## src/rtl/simon_sequencer_if.sv

```systemverilog
// rtl/simon_sequencer_if.sv - game-side signals of simon_sequencer: button pulses in, lamps and status out
interface simon_sequencer_if;
  logic       start;
  logic [3:0] btn_press;
  logic [3:0] lamp;
  logic [4:0] level;
  logic [2:0] phase;
  logic       game_over;
  logic       game_won;

  modport master (
    output start, btn_press,
    input  lamp, level, phase, game_over, game_won
  );

  modport slave (
    input  start, btn_press,
    output lamp, level, phase, game_over, game_won
  );
endinterface

```

## src/rtl/simon_sequencer.sv

```systemverilog
// rtl/simon_sequencer.sv - Simon game controller; the colour sequence is regenerated from an LFSR seed
// on every playback and check pass rather than stored.
module simon_sequencer #(
  parameter int MAX_LEN       = 16,
  parameter int TICK_DIV      = 250000,
  parameter int ON_TICKS      = 2,
  parameter int OFF_TICKS     = 1,
  parameter int TIMEOUT_TICKS = 20
) (
  input logic              clk,
  input logic              rst,
  simon_sequencer_if.slave bus
);
  typedef enum logic [2:0] {
    IDLE     = 3'd0,
    GAP      = 3'd1,
    SHOW_ON  = 3'd2,
    SHOW_OFF = 3'd3,
    INPUT    = 3'd4,
    ECHO     = 3'd5,
    FAIL     = 3'd6,
    WIN      = 3'd7
  } state_t;

  localparam int          PW   = (TICK_DIV > 1) ? $clog2(TICK_DIV) : 1;
  localparam logic [15:0] TAPS = 16'hB400;

  state_t        state, state_nx;
  logic [PW-1:0] pre, pre_nx;
  logic [15:0]   tcnt, tcnt_nx;
  logic [15:0]   seed_ctr, seed, seed_nx, lfsr, lfsr_nx;
  logic [4:0]    idx, idx_nx, level_nx;
  logic [3:0]    lamp_nx;
  logic          tick, done_on, done_off, done_to, idx_last;

  function automatic logic [15:0] lfsr_step(input logic [15:0] v);
    return {1'b0, v[15:1]} ^ (v[0] ? TAPS : 16'h0000);
  endfunction

  function automatic logic [3:0] onehot(input logic [1:0] c);
    return 4'b0001 << c;
  endfunction

  assign tick     = (pre == PW'(TICK_DIV - 1));
  assign done_on  = tick && (tcnt == 16'(ON_TICKS - 1));
  assign done_off = tick && (tcnt == 16'(OFF_TICKS - 1));
  assign done_to  = tick && (tcnt == 16'(TIMEOUT_TICKS - 1));
  assign idx_last = ({1'b0, idx} + 6'd1) >= {1'b0, bus.level};

  always_comb begin
    state_nx = state;
    seed_nx  = seed;
    lfsr_nx  = lfsr;
    idx_nx   = idx;
    level_nx = bus.level;
    pre_nx   = tick ? '0 : pre + PW'(1);
    tcnt_nx  = tick ? tcnt + 16'd1 : tcnt;
    lamp_nx  = 4'b0000;

    if (bus.start) begin
      seed_nx  = (seed_ctr == 16'h0000) ? 16'h0001 : seed_ctr;
      level_nx = 5'd1;
      idx_nx   = 5'd0;
      state_nx = GAP;
    end else begin
      case (state)
        GAP: if (done_off) begin
          state_nx = SHOW_ON;
          idx_nx   = 5'd0;
          lfsr_nx  = seed;
        end
        SHOW_ON: if (done_on) state_nx = SHOW_OFF;
        SHOW_OFF: if (done_off) begin
          lfsr_nx = lfsr_step(lfsr);
          idx_nx  = idx + 5'd1;
          if (idx_last) begin
            state_nx = INPUT;
            idx_nx   = 5'd0;
            lfsr_nx  = seed;
          end else begin
            state_nx = SHOW_ON;
          end
        end
        // a press landing on the timeout tick still counts as a press
        INPUT: if (bus.btn_press != 4'b0000) begin
          state_nx = (bus.btn_press == onehot(lfsr[1:0])) ? ECHO : FAIL;
        end else if (done_to) begin
          state_nx = FAIL;
        end
        ECHO: if (done_on) begin
          lfsr_nx = lfsr_step(lfsr);
          idx_nx  = idx + 5'd1;
          if (!idx_last) begin
            state_nx = INPUT;
          end else if (bus.level == 5'(MAX_LEN)) begin
            state_nx = WIN;
          end else begin
            state_nx = GAP;
            level_nx = bus.level + 5'd1;
            idx_nx   = 5'd0;
          end
        end
        default: ;
      endcase
    end

    // every state entry (including a restart into GAP) restarts the tick timebase
    if (bus.start || (state_nx != state)) begin
      pre_nx  = '0;
      tcnt_nx = '0;
    end

    case (state_nx)
      SHOW_ON, ECHO: lamp_nx = onehot(lfsr_nx[1:0]);
      FAIL:          lamp_nx = tcnt_nx[0] ? 4'b0000 : 4'b1111;
      WIN:           lamp_nx = onehot(tcnt_nx[1:0]);
      default:       lamp_nx = 4'b0000;
    endcase
  end

  always_ff @(posedge clk or posedge rst) begin
    if (rst) seed_ctr <= 16'h0001;
    else     seed_ctr <= seed_ctr + 16'd1;
  end

  always_ff @(posedge clk or posedge rst) begin
    if (rst) begin
      state         <= IDLE;
      pre           <= '0;
      tcnt          <= '0;
      seed          <= 16'h0001;
      lfsr          <= 16'h0001;
      idx           <= '0;
      bus.level     <= '0;
      bus.lamp      <= '0;
      bus.phase     <= IDLE;
      bus.game_over <= 1'b0;
      bus.game_won  <= 1'b0;
    end else begin
      state         <= state_nx;
      pre           <= pre_nx;
      tcnt          <= tcnt_nx;
      seed          <= seed_nx;
      lfsr          <= lfsr_nx;
      idx           <= idx_nx;
      bus.level     <= level_nx;
      bus.lamp      <= lamp_nx;
      bus.phase     <= state_nx;
      bus.game_over <= (state_nx == FAIL);
      bus.game_won  <= (state_nx == WIN);
    end
  end
endmodule
```

## src/flat_wrapper.sv

```systemverilog
// flat-port wrapper written by rule: the top's interface ports become plain ports
module simon_sequencer_flat 
#(
  parameter int MAX_LEN       = 16,
  parameter int TICK_DIV      = 250000,
  parameter int ON_TICKS      = 2,
  parameter int OFF_TICKS     = 1,
  parameter int TIMEOUT_TICKS = 20
)
  (clk, rst, bus_start, bus_btn_press, bus_lamp, bus_level, bus_phase, bus_game_over, bus_game_won);
  simon_sequencer_if bus_i ();
  input logic clk;
  input logic rst;
  input wire logic [$bits(bus_i.start)-1:0] bus_start;
  input wire logic [$bits(bus_i.btn_press)-1:0] bus_btn_press;
  output wire logic [$bits(bus_i.lamp)-1:0] bus_lamp;
  output wire logic [$bits(bus_i.level)-1:0] bus_level;
  output wire logic [$bits(bus_i.phase)-1:0] bus_phase;
  output wire logic [$bits(bus_i.game_over)-1:0] bus_game_over;
  output wire logic [$bits(bus_i.game_won)-1:0] bus_game_won;
  assign bus_i.start = bus_start;
  assign bus_i.btn_press = bus_btn_press;
  assign bus_lamp = bus_i.lamp;
  assign bus_level = bus_i.level;
  assign bus_phase = bus_i.phase;
  assign bus_game_over = bus_i.game_over;
  assign bus_game_won = bus_i.game_won;
  simon_sequencer #(.MAX_LEN(MAX_LEN), .TICK_DIV(TICK_DIV), .ON_TICKS(ON_TICKS), .OFF_TICKS(OFF_TICKS), .TIMEOUT_TICKS(TIMEOUT_TICKS)) u_core (.clk(clk), .rst(rst), .bus(bus_i));
endmodule
```

## config.mk

```make
export PLATFORM = ihp-sg13g2
export DESIGN_NAME = simon_sequencer_flat
export DESIGN_NICKNAME = d
export VERILOG_FILES = /design/src/rtl/simon_sequencer_if.sv /design/src/rtl/simon_sequencer.sv /design/src/flat_wrapper.sv
export SDC_FILE = /design/constraint.sdc
export NUM_CORES = 1
export LEC_CHECK = 0
export ABC_CLOCK_PERIOD_IN_PS = 5050
export BUFFER_PORTS_ARGS = -buffer_cell sg13g2_buf_4
export CAP_MARGIN = 20
export CORE_UTILIZATION = 35
export CTS_BUF_LIST = sg13g2_buf_8
export DETAILED_ROUTE_END_ITERATION = 16
export HOLD_SLACK_MARGIN = 0.03
export PLACE_DENSITY_LB_ADDON = 0.3
export SYNTH_ARGS = -nofsm -noshare
export SYNTH_HDL_FRONTEND = slang
export SYNTH_SLANG_ARGS = --single-unit
export TNS_END_PERCENT = 10
```

## constraint.sdc

```tcl
create_clock -name clk -period 5.05 [get_ports clk]
set_input_delay 0 -clock clk [delete_from_list [all_inputs] [get_ports clk]]
set_output_delay 0 -clock clk [all_outputs]
set_load 0.01 [all_outputs]
```

==> results of run 1 <==
-- sequential cells by signal, summed over array words and instances (netlist names), 4 cells and up --
signal,flops
u_core.idx,5
u_core.bus.level,5
u_core.pre,18
u_core.seed_ctr,16
u_core.seed,16
u_core.bus.lamp,4
u_core.tcnt,16
u_core.lfsr,16
-- worst max path at each step --
| stage | startpoint | depth (start not counted) | to | slack, ns |
|---|---|---|---|---|
| after global routing | u_core.tcnt[9] | 11 | u_core.pre[13] | 2.45 |
| after CTS | u_core.tcnt[9] | 11 | u_core.pre[7] | 2.67 |
| final | u_core.tcnt[9] | 11 | u_core.pre[7] | 2.67 |
| after global placement | u_core.tcnt[9] | 11 | u_core.pre[7] | 2.75 |
| after detailed placement | u_core.tcnt[9] | 11 | u_core.pre[7] | 2.69 |
| after floorplan | rst | 1 | u_core.bus.game_over | 3.10 |
-- timing repair --
action / in CTS / in global routing
hold buffers: 1 / 0
endpoints found under the hold margin: 3 / 0
setup buffers: 0 / 0
gates resized for setup: 0 / 0
-- synth_stat cells (11+ instances only) --
cell and count:
nand4_1 12, xor2_1 24, o21ai_1 33, xnor2_1 32
nor4_1 11, nand3_1 27, buf_1 19, a21oi_1 12
nand2_1 51, and2_1 14, nor2_1 58, dfrbpq_1 101
inv_1 19, mux2_1 16, a22oi_1 16
-- critical path: cells and delay by family (launching register included) --
family	cells	cell delay [ns]
and+or+nand+nor	7	1.33
buffers and inverters	3	0.54
AOI/OAI and AO/OA	1	0.16
DFF	1	0.21
-- kinds of logic (layout without fill, tap and decap cells) --
kind of cell | count (synthesis) | after routing | synth area share
AND/OR/NAND/NOR | 236 | 236 | 0.228
AO/OA/AOI/OAI | 78 | 78 | 0.0852
buffers and inverters | 57 | 102 | 0.0520
flip-flops | 101 | 101 | 0.519
XOR/XNOR | 56 | 56 | 0.0853
multiplexers | 16 | 16 | 0.0305
-- metal layers --
metal,part of all wire,global-route usage,wire length (µm),vias up
Metal5,0,0,0,-
Metal2,0.57,0.130,8420,1661
Metal3,0.42,0.0798,6200,28
Metal4,0.0092,0.00111,136,0
Metal1,-,-,-,2018
-- cells in the final DEF (no fill, tap or decap), types with 2 or more instances in the layout --
master    synthesis  routed
buf_1            19      32
o21ai_1          33      33
a21o_1            9       9
xor2_1           24      24
and2_1           14      14
nor4_2            6       6
nor3_2            2       2
nor2_2            2       2
xnor2_1          32      32
a21oi_2           2       2
nor2b_1          10      10
and3_1            5       5
nand2_1          51      51
dfrbpq_1        101     101
a21oi_1          12      12
nor4_1           11      11
or3_1             3       3
a22oi_1          16      16
inv_2             2       2
nand3_1          27      27
nand2b_1          8       8
nor3_1           10      10
and4_1            6       6
inv_1            19      30
nand4_1          12      12
mux2_1           16      16
or4_1             3       3
buf_4             5      20
buf_8             4      17
nor2_1           58      58
a221oi_1          5       5
nand2_2           2       2
or2_1             3       3
-- layout make-up --
class | count | area, µm²
clock buffer | 17 | 401
inverter | 21 | 118
fill | 1662 | 16600
clock inverter | 11 | 59.9
sequential | 101 | 4950
multi-input combinational | 386 | 4090
timing repair buffer | 53 | 539
-- power by group --
group / switching, W / total (W) / internal [W]
logic: 0.0000327 / 0.0000531 / 0.0000203
clock network: 0.000207 / 0.000460 / 0.000252
registers: 0.00000591 / 0.00109 / 0.00108
-- stage by stage --
| step | hold WS, ns | utilization |
|---|---|---|
| after floorplan | 0.167 | - |
| after global placement | 0.219 | 0.362 |
| after detailed placement | 0.214 | 0.362 |
| after CTS | 0.0556 | 0.379 |
| after global routing | 0.0630 | 0.379 |
| final | 0.0651 | 0.379 |
==> metrics.txt, run 1 <==
outcome=finished, violations left; failing checks=max-fanout violations; Cell Rows=43; Setup CP Type=reg -> reg; CTS tree=built; clock-pin slew on the worst setup and hold paths=0.03 ns; Gate Count Post-Synth=544; Core ar.=26800 µm²; fin crit share=0.470; post-route ant nets=0; min-delay worst type=in -> async; setup ws final=2.67 ns; f_max=421 MHz; max cap viols=0; CTS root buf=buf_8; Final Critical Period=2.38 ns; P_leak=1080 nW; final WL=14800 µm; Reg2Reg Capture Point=u_core.pre[7]; CTS Buf Count=17; TAP cells=0; Nets=587; CP Data Required Time=5.15 ns; initial antenna violation count=0; GP Congestion=0.454; Top FF cell, synth=dfrbpq_1; Synth area leaders=dfrbpq_1 52%, xnor2_1 4.9%, nor2_1 4.4%; vias in the first global route=3833; max-fanout violation count=1; Final Hold Fails=0; FF+latch count, synth=101; worst ir drop on vdd=4.63 mV; Worst setup EP type=flop; Synth top area share=0.519; 1st-iter DRT viols=130; unrepaired setup endpoints after global routing=false; skew final=0.00457 ns; H-tree lvl count=4; CP Max Fanout=8; total number of vias=3707; WL/cell=25.1 µm; Final Setup Violations=0; syn_nets=551; Slew @ Worst Pin=0.355 ns; Final Total Pwr=0.00160 W; GR Overflow Total=0; placed instance area=9670 µm²; Via density=6.29; setup_tns=0 ns; Worst R2R Start=u_core.tcnt[9]; crit path DAT=2.48 ns; largest net degree at the start of global routing=17; share of layout cells above drive strength 1=0.0951; relative slew slack=0.859; post-placement setup slack=2.69 ns; synthesized cell area=9530 µm²; HPWL after DPL=11200 µm; Area growth syn-to-layout=6.53%; Max Root-Sink Buffers=2; cell chain of the critical path=nor4_2 -> nand4_1 -> or4_1 -> o21ai_1 -> nand4_1 -> or3_1 -> nand4_1 -> buf_1 -> buf_1 -> buf_1 -> nor3_1; r2r setup slk=2.67 ns; Die Footprint=40000 µm²; first-pass GRT wire length=23900 µm; Clock Sinks=101; slowest stage cell, crit path=or4_1; Unique masters post-synth=38; startpoint types=flop; sequential element share of the synthesized area=0.519; Starting Density=0.356; synth warn=1; Synth area leader=dfrbpq_1; port bufs=20; antenna fix cells=0; fin cells=589; placed cells=560; final instance area=10200 µm²; Initial DRT Pass Iterations=4; Die X=200 µm; PwrDens=158 nW/µm²; fin. max-slew vios=0; CP max stage delay=0.35 ns; FF-to-FF path depth=11; Mean Syn Cell Area=17.5 µm²; Clock Latency Late Sink=0.23 ns; GRT Total Usage=0.0515; die height=200 µm; # IOs=21; DRC=0
Note: power is estimated with default switching activity, not from simulation.
==> run 2: changes to the inputs <==
--- a/config.mk
+++ b/config.mk
@@ -5,7 +5,7 @@
 export SDC_FILE = /design/constraint.sdc
 export NUM_CORES = 1
 export LEC_CHECK = 0
-export ABC_CLOCK_PERIOD_IN_PS = 5050
+export ABC_CLOCK_PERIOD_IN_PS = 2450
 export BUFFER_PORTS_ARGS = -buffer_cell sg13g2_buf_4
 export CAP_MARGIN = 20
 export CORE_UTILIZATION = 35
==> constraint.sdc (replaced) <==
create_clock -name clk -period 2.45 [get_ports clk]
set_input_delay 0 -clock clk [delete_from_list [all_inputs] [get_ports clk]]
set_output_delay 0 -clock clk [all_outputs]
set_load 0.01 [all_outputs]
==> metrics.txt, run 2 (synthesis gave the netlist of run 1 again) <==
Core Util, Final=0.381 (was 0.379); worst ir drop on vdd=4.01 mV (was 4.63 mV); GRT Total Usage=0.0510 (was 0.0515); commonest non-fill, non-tap cell in the layout=dfrbpq_1 (unchanged); P_int=0.00279 W (was 0.00135 W); worst hold margin=0.0778 ns (was 0.0651 ns); Die X=200 µm (unchanged); most frequent cells in the layout=101 x dfrbpq_1, 58 x nor2_1, 51 x nand2_1 (unchanged); Via density=6.28 (was 6.29); Starting Density=0.356 (unchanged); Seq pwr share=0.683 (was 0.679); CTS root buf=buf_8 (unchanged); Worst R2R Start=u_core.idx[0] (was u_core.tcnt[9]); Core ar.=26800 µm² (unchanged); clock power share=0.283 (was 0.287); P_sw=0.000488 W (was 0.000245 W); unrepaired setup endpoints after global routing=false (unchanged); first-pass GRT wire length=24000 µm (was 23900 µm); post-placement setup slack=0.365 ns (was 2.69 ns); Clock Latency Late Sink=0.23 ns (about the same); Initial DRT Pass Iterations=4 (unchanged); clock-pin slew on the worst setup and hold paths=0.03 ns (about the same); GRT busiest layer=Metal2 (unchanged); max cap viols=0 (unchanged); Biggest register=u_core.pre (unchanged); P_leak=1080 nW (about the same); die height=200 µm (unchanged); Largest register FFs=18 (unchanged); worst setup path startpoint=u_core.idx[0] (was u_core.tcnt[9]); Final Hold Fails=0 (unchanged); Final Setup Violations=0 (unchanged); setup_tns=0 ns (unchanged); setup ws final=0.320 ns (was 2.67 ns); 1st-iter DRT viols=226 (was 130); Final Total Pwr=0.00328 W (was 0.00160 W); CTS tree=built (unchanged); antenna fix cells=0 (unchanged); Final Critical Period=2.13 ns (was 2.38 ns); GP Congestion=0.462 (was 0.454); relative slew slack=0.868 (was 0.859); CTS Buf Count=17 (unchanged); TAP cells=0 (unchanged); max-fanout violation count=1 (unchanged); GR Util Metal2=0.127 (was 0.130); CP Max Fanout=8 (unchanged); outcome=finished, violations left (unchanged); Worst setup EP type=flop (unchanged); Clock Sinks=101 (unchanged); Switching Share=0.149 (was 0.153); share of layout cells above drive strength 1=0.0941 (was 0.0951); GR Overflow Total=0 (unchanged); total number of vias=3737 (was 3707); fin. max-slew vios=0 (unchanged); Cell Rows=43 (unchanged); startpoint types=flop (unchanged); Setup CP Type=reg -> reg (unchanged); Metal3 usage=0.0809 (was 0.0798); Die Footprint=40000 µm² (unchanged); Max Root-Sink Buffers=2 (unchanged); Slew @ Worst Pin=0.331 ns (was 0.355 ns); f_max=470 MHz (was 421 MHz); min-delay worst type=in -> async (unchanged); vias in the first global route=3892 (was 3833); WL/cell=24.3 µm (was 25.1 µm); PwrDens=322 nW/µm² (was 158 nW/µm²); CP Data Required Time=2.56 ns (was 5.15 ns); Area growth syn-to-layout=6.99% (was 6.53%); initial antenna violation count=0 (unchanged); FF-to-FF path depth=10 (was 11); final WL=14500 µm (was 14800 µm); DRC=0 (unchanged); # IOs=21 (unchanged); H-tree lvl count=4 (unchanged); GRT Metal4 Usage=0.000664 (was 0.00111); r2r setup slk=0.32 ns (was 2.67 ns); port bufs=20 (unchanged); post-route ant nets=0 (unchanged); Reg2Reg Capture Point=u_core.pre[16] (was u_core.pre[7]); failing checks=max-fanout violations (unchanged); HPWL after DPL=11100 µm (was 11200 µm); skew final=0.00553 ns (was 0.00457 ns); largest net degree at the start of global routing=17 (unchanged); fin crit share=0.869 (was 0.470); crit path DAT=2.24 ns (was 2.48 ns); Nets=593 (was 587); Comb pwr share=0.034 (was 0.033)
[run 2: changes by cell type in the layout (fill, tap and decap cells not counted)]
cell	change
buf_1	+6
[run 2: worst max path at each step]
stage                            to  slack [ns]  depth (start not counted)
6_report             u_core.pre[16]        0.32                         10
5_1_grt              u_core.pre[15]        0.09                         10
4_1_cts              u_core.tcnt[7]        0.36                         11
3_5_place_dp         u_core.pre[16]        0.37                         10
3_3_place_gp         u_core.pre[15]        0.42                         10
2_1_floorplan  u_core.bus.game_over        0.50                          1
[run 2: area by class of cell]
type	count	area, µm²
fill	1675	16600
sequential	101	4950
multi-input combinational	386	4090
timing repair buffer	59	582
clock buffer	17	401
inverter	21	118
clock inverter	11	59.9
[run 2: critical path, stage by stage, from the launching register on]
cell	delay (ns)
dfrbpq_1	0.25
nand3_1	0.23
xor2_1	0.15
a221oi_1	0.22
nor4_2	0.15
nor4_1	0.25
or3_1	0.17
nand4_1	0.12
buf_1	0.18
nor2_1	0.15
nor2b_1	0.13
[run 2: layer usage]
layer   up-vias  wire length [µm]
Metal5        -                 0
Metal4        0               316
Metal3       61              6160
Metal2     1645              8010
Metal1     2031                 -
[run 2: through the flow]
| stage | area [µm²] | std cells |
|---|---|---|
| 3_3_place_gp | 9720 | 566 |
| 5_1_grt | 10200 | 595 |
| 4_1_cts | 10200 | 595 |
| 6_report | 10200 | 595 |
| 3_5_place_dp | 9720 | 566 |
| 2_1_floorplan | 9530 | 544 |
[run 2: power by group through the flow]
stage | logic, W | registers [W] | clock network [W]
finish | 0.000110 | 0.00224 | 0.000928
global route | 0.000124 | 0.00224 | 0.00101
CTS | 0.000112 | 0.00224 | 0.000956
detailed placement | 0.000110 | 0.00227 | 0
global placement | 0.000109 | 0.00226 | 0
floorplan | 0.0000812 | 0.00226 | 0
[run 2: repair_timing]
item / CTS / global route
hold buffers: 1 / 0
hold endpoints to repair: 2 / 0
gates resized for setup: 0 / 0
setup buffers: 0 / 0
==> run 3: changes to the inputs <==
--- a/config.mk
+++ b/config.mk
@@ -13,6 +13,7 @@
 export DETAILED_ROUTE_END_ITERATION = 16
 export HOLD_SLACK_MARGIN = 0.03
 export PLACE_DENSITY_LB_ADDON = 0.3
+export REMOVE_ABC_BUFFERS = 1
 export SYNTH_ARGS = -nofsm -noshare
 export SYNTH_HDL_FRONTEND = slang
 export SYNTH_SLANG_ARGS = --single-unit
==> metrics.txt, run 3 (synthesis gave the netlist of run 1 again) <==
Cell Rows=43 (unchanged); unrepaired setup endpoints after global routing=false (unchanged); Core Util, Final=0.381 (about the same); DRC=0 (unchanged); antenna fix cells=0 (unchanged); Core ar.=26800 µm² (unchanged); FILL cells=1670 (was 1675); Sequential cell area=4950 µm² (unchanged); PwrDens=322 nW/µm² (about the same); skew final=0.00561 ns (was 0.00553 ns); initial antenna violation count=0 (unchanged); Die X=200 µm (unchanged); post-placement setup slack=0.173 ns (was 0.365 ns); Die Footprint=40000 µm² (unchanged); CTS tree=built (unchanged); first-pass GRT wire length=24000 µm (about the same); P_leak=1080 nW (about the same); Biggest register=u_core.pre (unchanged); max cap viols=0 (unchanged); Final Hold Fails=0 (unchanged); Final Critical Period=2.25 ns (was 2.13 ns); Via density=6.43 (was 6.28); Area growth syn-to-layout=7.08% (was 6.99%); CTS root buf=buf_8 (unchanged); placed instance area=9710 µm² (was 9720 µm²); worst setup path startpoint=u_core.idx[1] (was u_core.idx[0]); Clock Latency Late Sink=0.23 ns (about the same); r2r setup slk=0.20 ns (was 0.32 ns); CP Max Fanout=8 (unchanged); port bufs=20 (unchanged); clock-pin slew on the worst setup and hold paths=0.04 ns (was 0.03 ns); multi-input logic area=4090 µm² (unchanged); CP Data Required Time=2.55 ns (was 2.56 ns); Reg2Reg Capture Point=u_core.bus.lamp[1] (was u_core.pre[16]); Final Setup Violations=0 (unchanged); final WL=14600 µm (was 14500 µm); fin crit share=0.917 (was 0.869); setup ws final=0.203 ns (was 0.320 ns); vias in the first global route=3926 (was 3892); Clock Sinks=101 (unchanged); GRT Total Usage=0.0509 (was 0.0510); worst hold margin=0.169 ns (was 0.0778 ns); # IOs=21 (unchanged); most frequent cells in the layout=101 x dfrbpq_1, 58 x nor2_1, 51 x nand2_1 (unchanged); Setup CP Type=reg -> reg (unchanged); Max Root-Sink Buffers=2 (unchanged); final instance area=10200 µm² (about the same); fin. max-slew vios=0 (unchanged); Starting Density=0.356 (unchanged); 1st-iter DRT viols=181 (was 226); Slew @ Worst Pin=0.319 ns (was 0.331 ns); GP Congestion=0.444 (was 0.462); Nets=593 (unchanged); Largest register FFs=18 (unchanged); worst ir drop on vdd=2.89 mV (was 4.01 mV); outcome=finished, violations left (unchanged); WL/cell=24.6 µm (was 24.3 µm); HPWL after DPL=11300 µm (was 11100 µm); failing checks=max-fanout violations (unchanged); crit path DAT=2.35 ns (was 2.24 ns); commonest non-fill, non-tap cell in the layout=dfrbpq_1 (unchanged); share of layout cells above drive strength 1=0.0975 (was 0.0941); total number of vias=3828 (was 3737); TAP cells=0 (unchanged); H-tree lvl count=4 (unchanged); Worst setup EP type=flop (unchanged); end of the critical path=u_core.bus.lamp[1] (was u_core.pre[16]); startpoint types=flop (unchanged); max-fanout violation count=1 (unchanged); relative slew slack=0.873 (was 0.868); post-route ant nets=0 (unchanged); CTS Buf Count=17 (unchanged); die height=200 µm (unchanged); largest net degree at the start of global routing=17 (unchanged); Worst R2R Start=u_core.idx[1] (was u_core.idx[0]); f_max=445 MHz (was 470 MHz); GR Overflow Total=0 (unchanged); FF-to-FF path depth=11 (was 10); min-delay worst type=in -> async (unchanged); Initial DRT Pass Iterations=4 (unchanged)
-- run 3: cell types whose count changed in the layout (fill, tap and decap cells not counted) --
cell   delta
buf_1     -2
buf_2     +1
buf_4     +1
-- run 3: how the worst min path moves through the flow --
stage	cells after the start	slack [ns]	from	end
6_report	2	0.17	rst	u_core.bus.phase[2]
5_1_grt	2	0.20	rst	u_core.bus.phase[2]
4_1_cts	2	0.19	rst	u_core.bus.phase[2]
3_5_place_dp	2	0.20	bus_start	u_core.bus.phase[2]
3_3_place_gp	2	0.20	bus_start	u_core.bus.phase[2]
2_1_floorplan	1	0.06	bus_start	u_core.bus.level[1]
-- run 3: final cells by class --
cell class / count / share of cell area
inverters: 21 / 0.0116
clock buffers: 17 / 0.0393
repair buffers: 59 / 0.0580
multi-input cells: 386 / 0.400
clock inverters: 11 / 0.00587
flip-flops and latches: 101 / 0.485
-- run 3: worst max-delay path, cell delays in order, from the launching register on --
cell and delay (ns):
dfrbpq_1 0.26, nand3_1 0.25, xor2_1 0.16, a221oi_1 0.21, nor4_2 0.14, nor4_1 0.23
or3_1 0.15, nand4_1 0.16, buf_4 0.14, or2_2 0.17, a21o_2 0.15, o21ai_1 0.09
-- run 3: through the flow --
stage / setup TNS [ns] / total power (W) / std cells
2_1_floorplan: -0.591 / 0.00234 / 508
3_3_place_gp: 0 / 0.00237 / 565
3_5_place_dp: 0 / 0.00238 / 565
4_1_cts: 0 / 0.00331 / 594
5_1_grt: 0 / 0.00338 / 595
6_report: 0 / 0.00328 / 595
-- run 3: per-layer routing --
layer / global-route usage / routed length (µm)
Metal4: 0 / 392
Metal5: 0 / 5
Metal2: 0.129 / 7980
Metal3: 0.0794 / 6250
-- run 3: what timing repair did --
item / CTS / global route
endpoints found under the setup margin: 0 / 9
endpoints found under the hold margin: 2 / 0
setup buffers: 0 / 1
hold buffers: 1 / 0
resized for setup: 0 / 0
-- run 3: power by group --
group          internal, W  switching [W]
clock network     0.000519       0.000409
registers          0.00223      0.0000137
logic            0.0000429      0.0000675
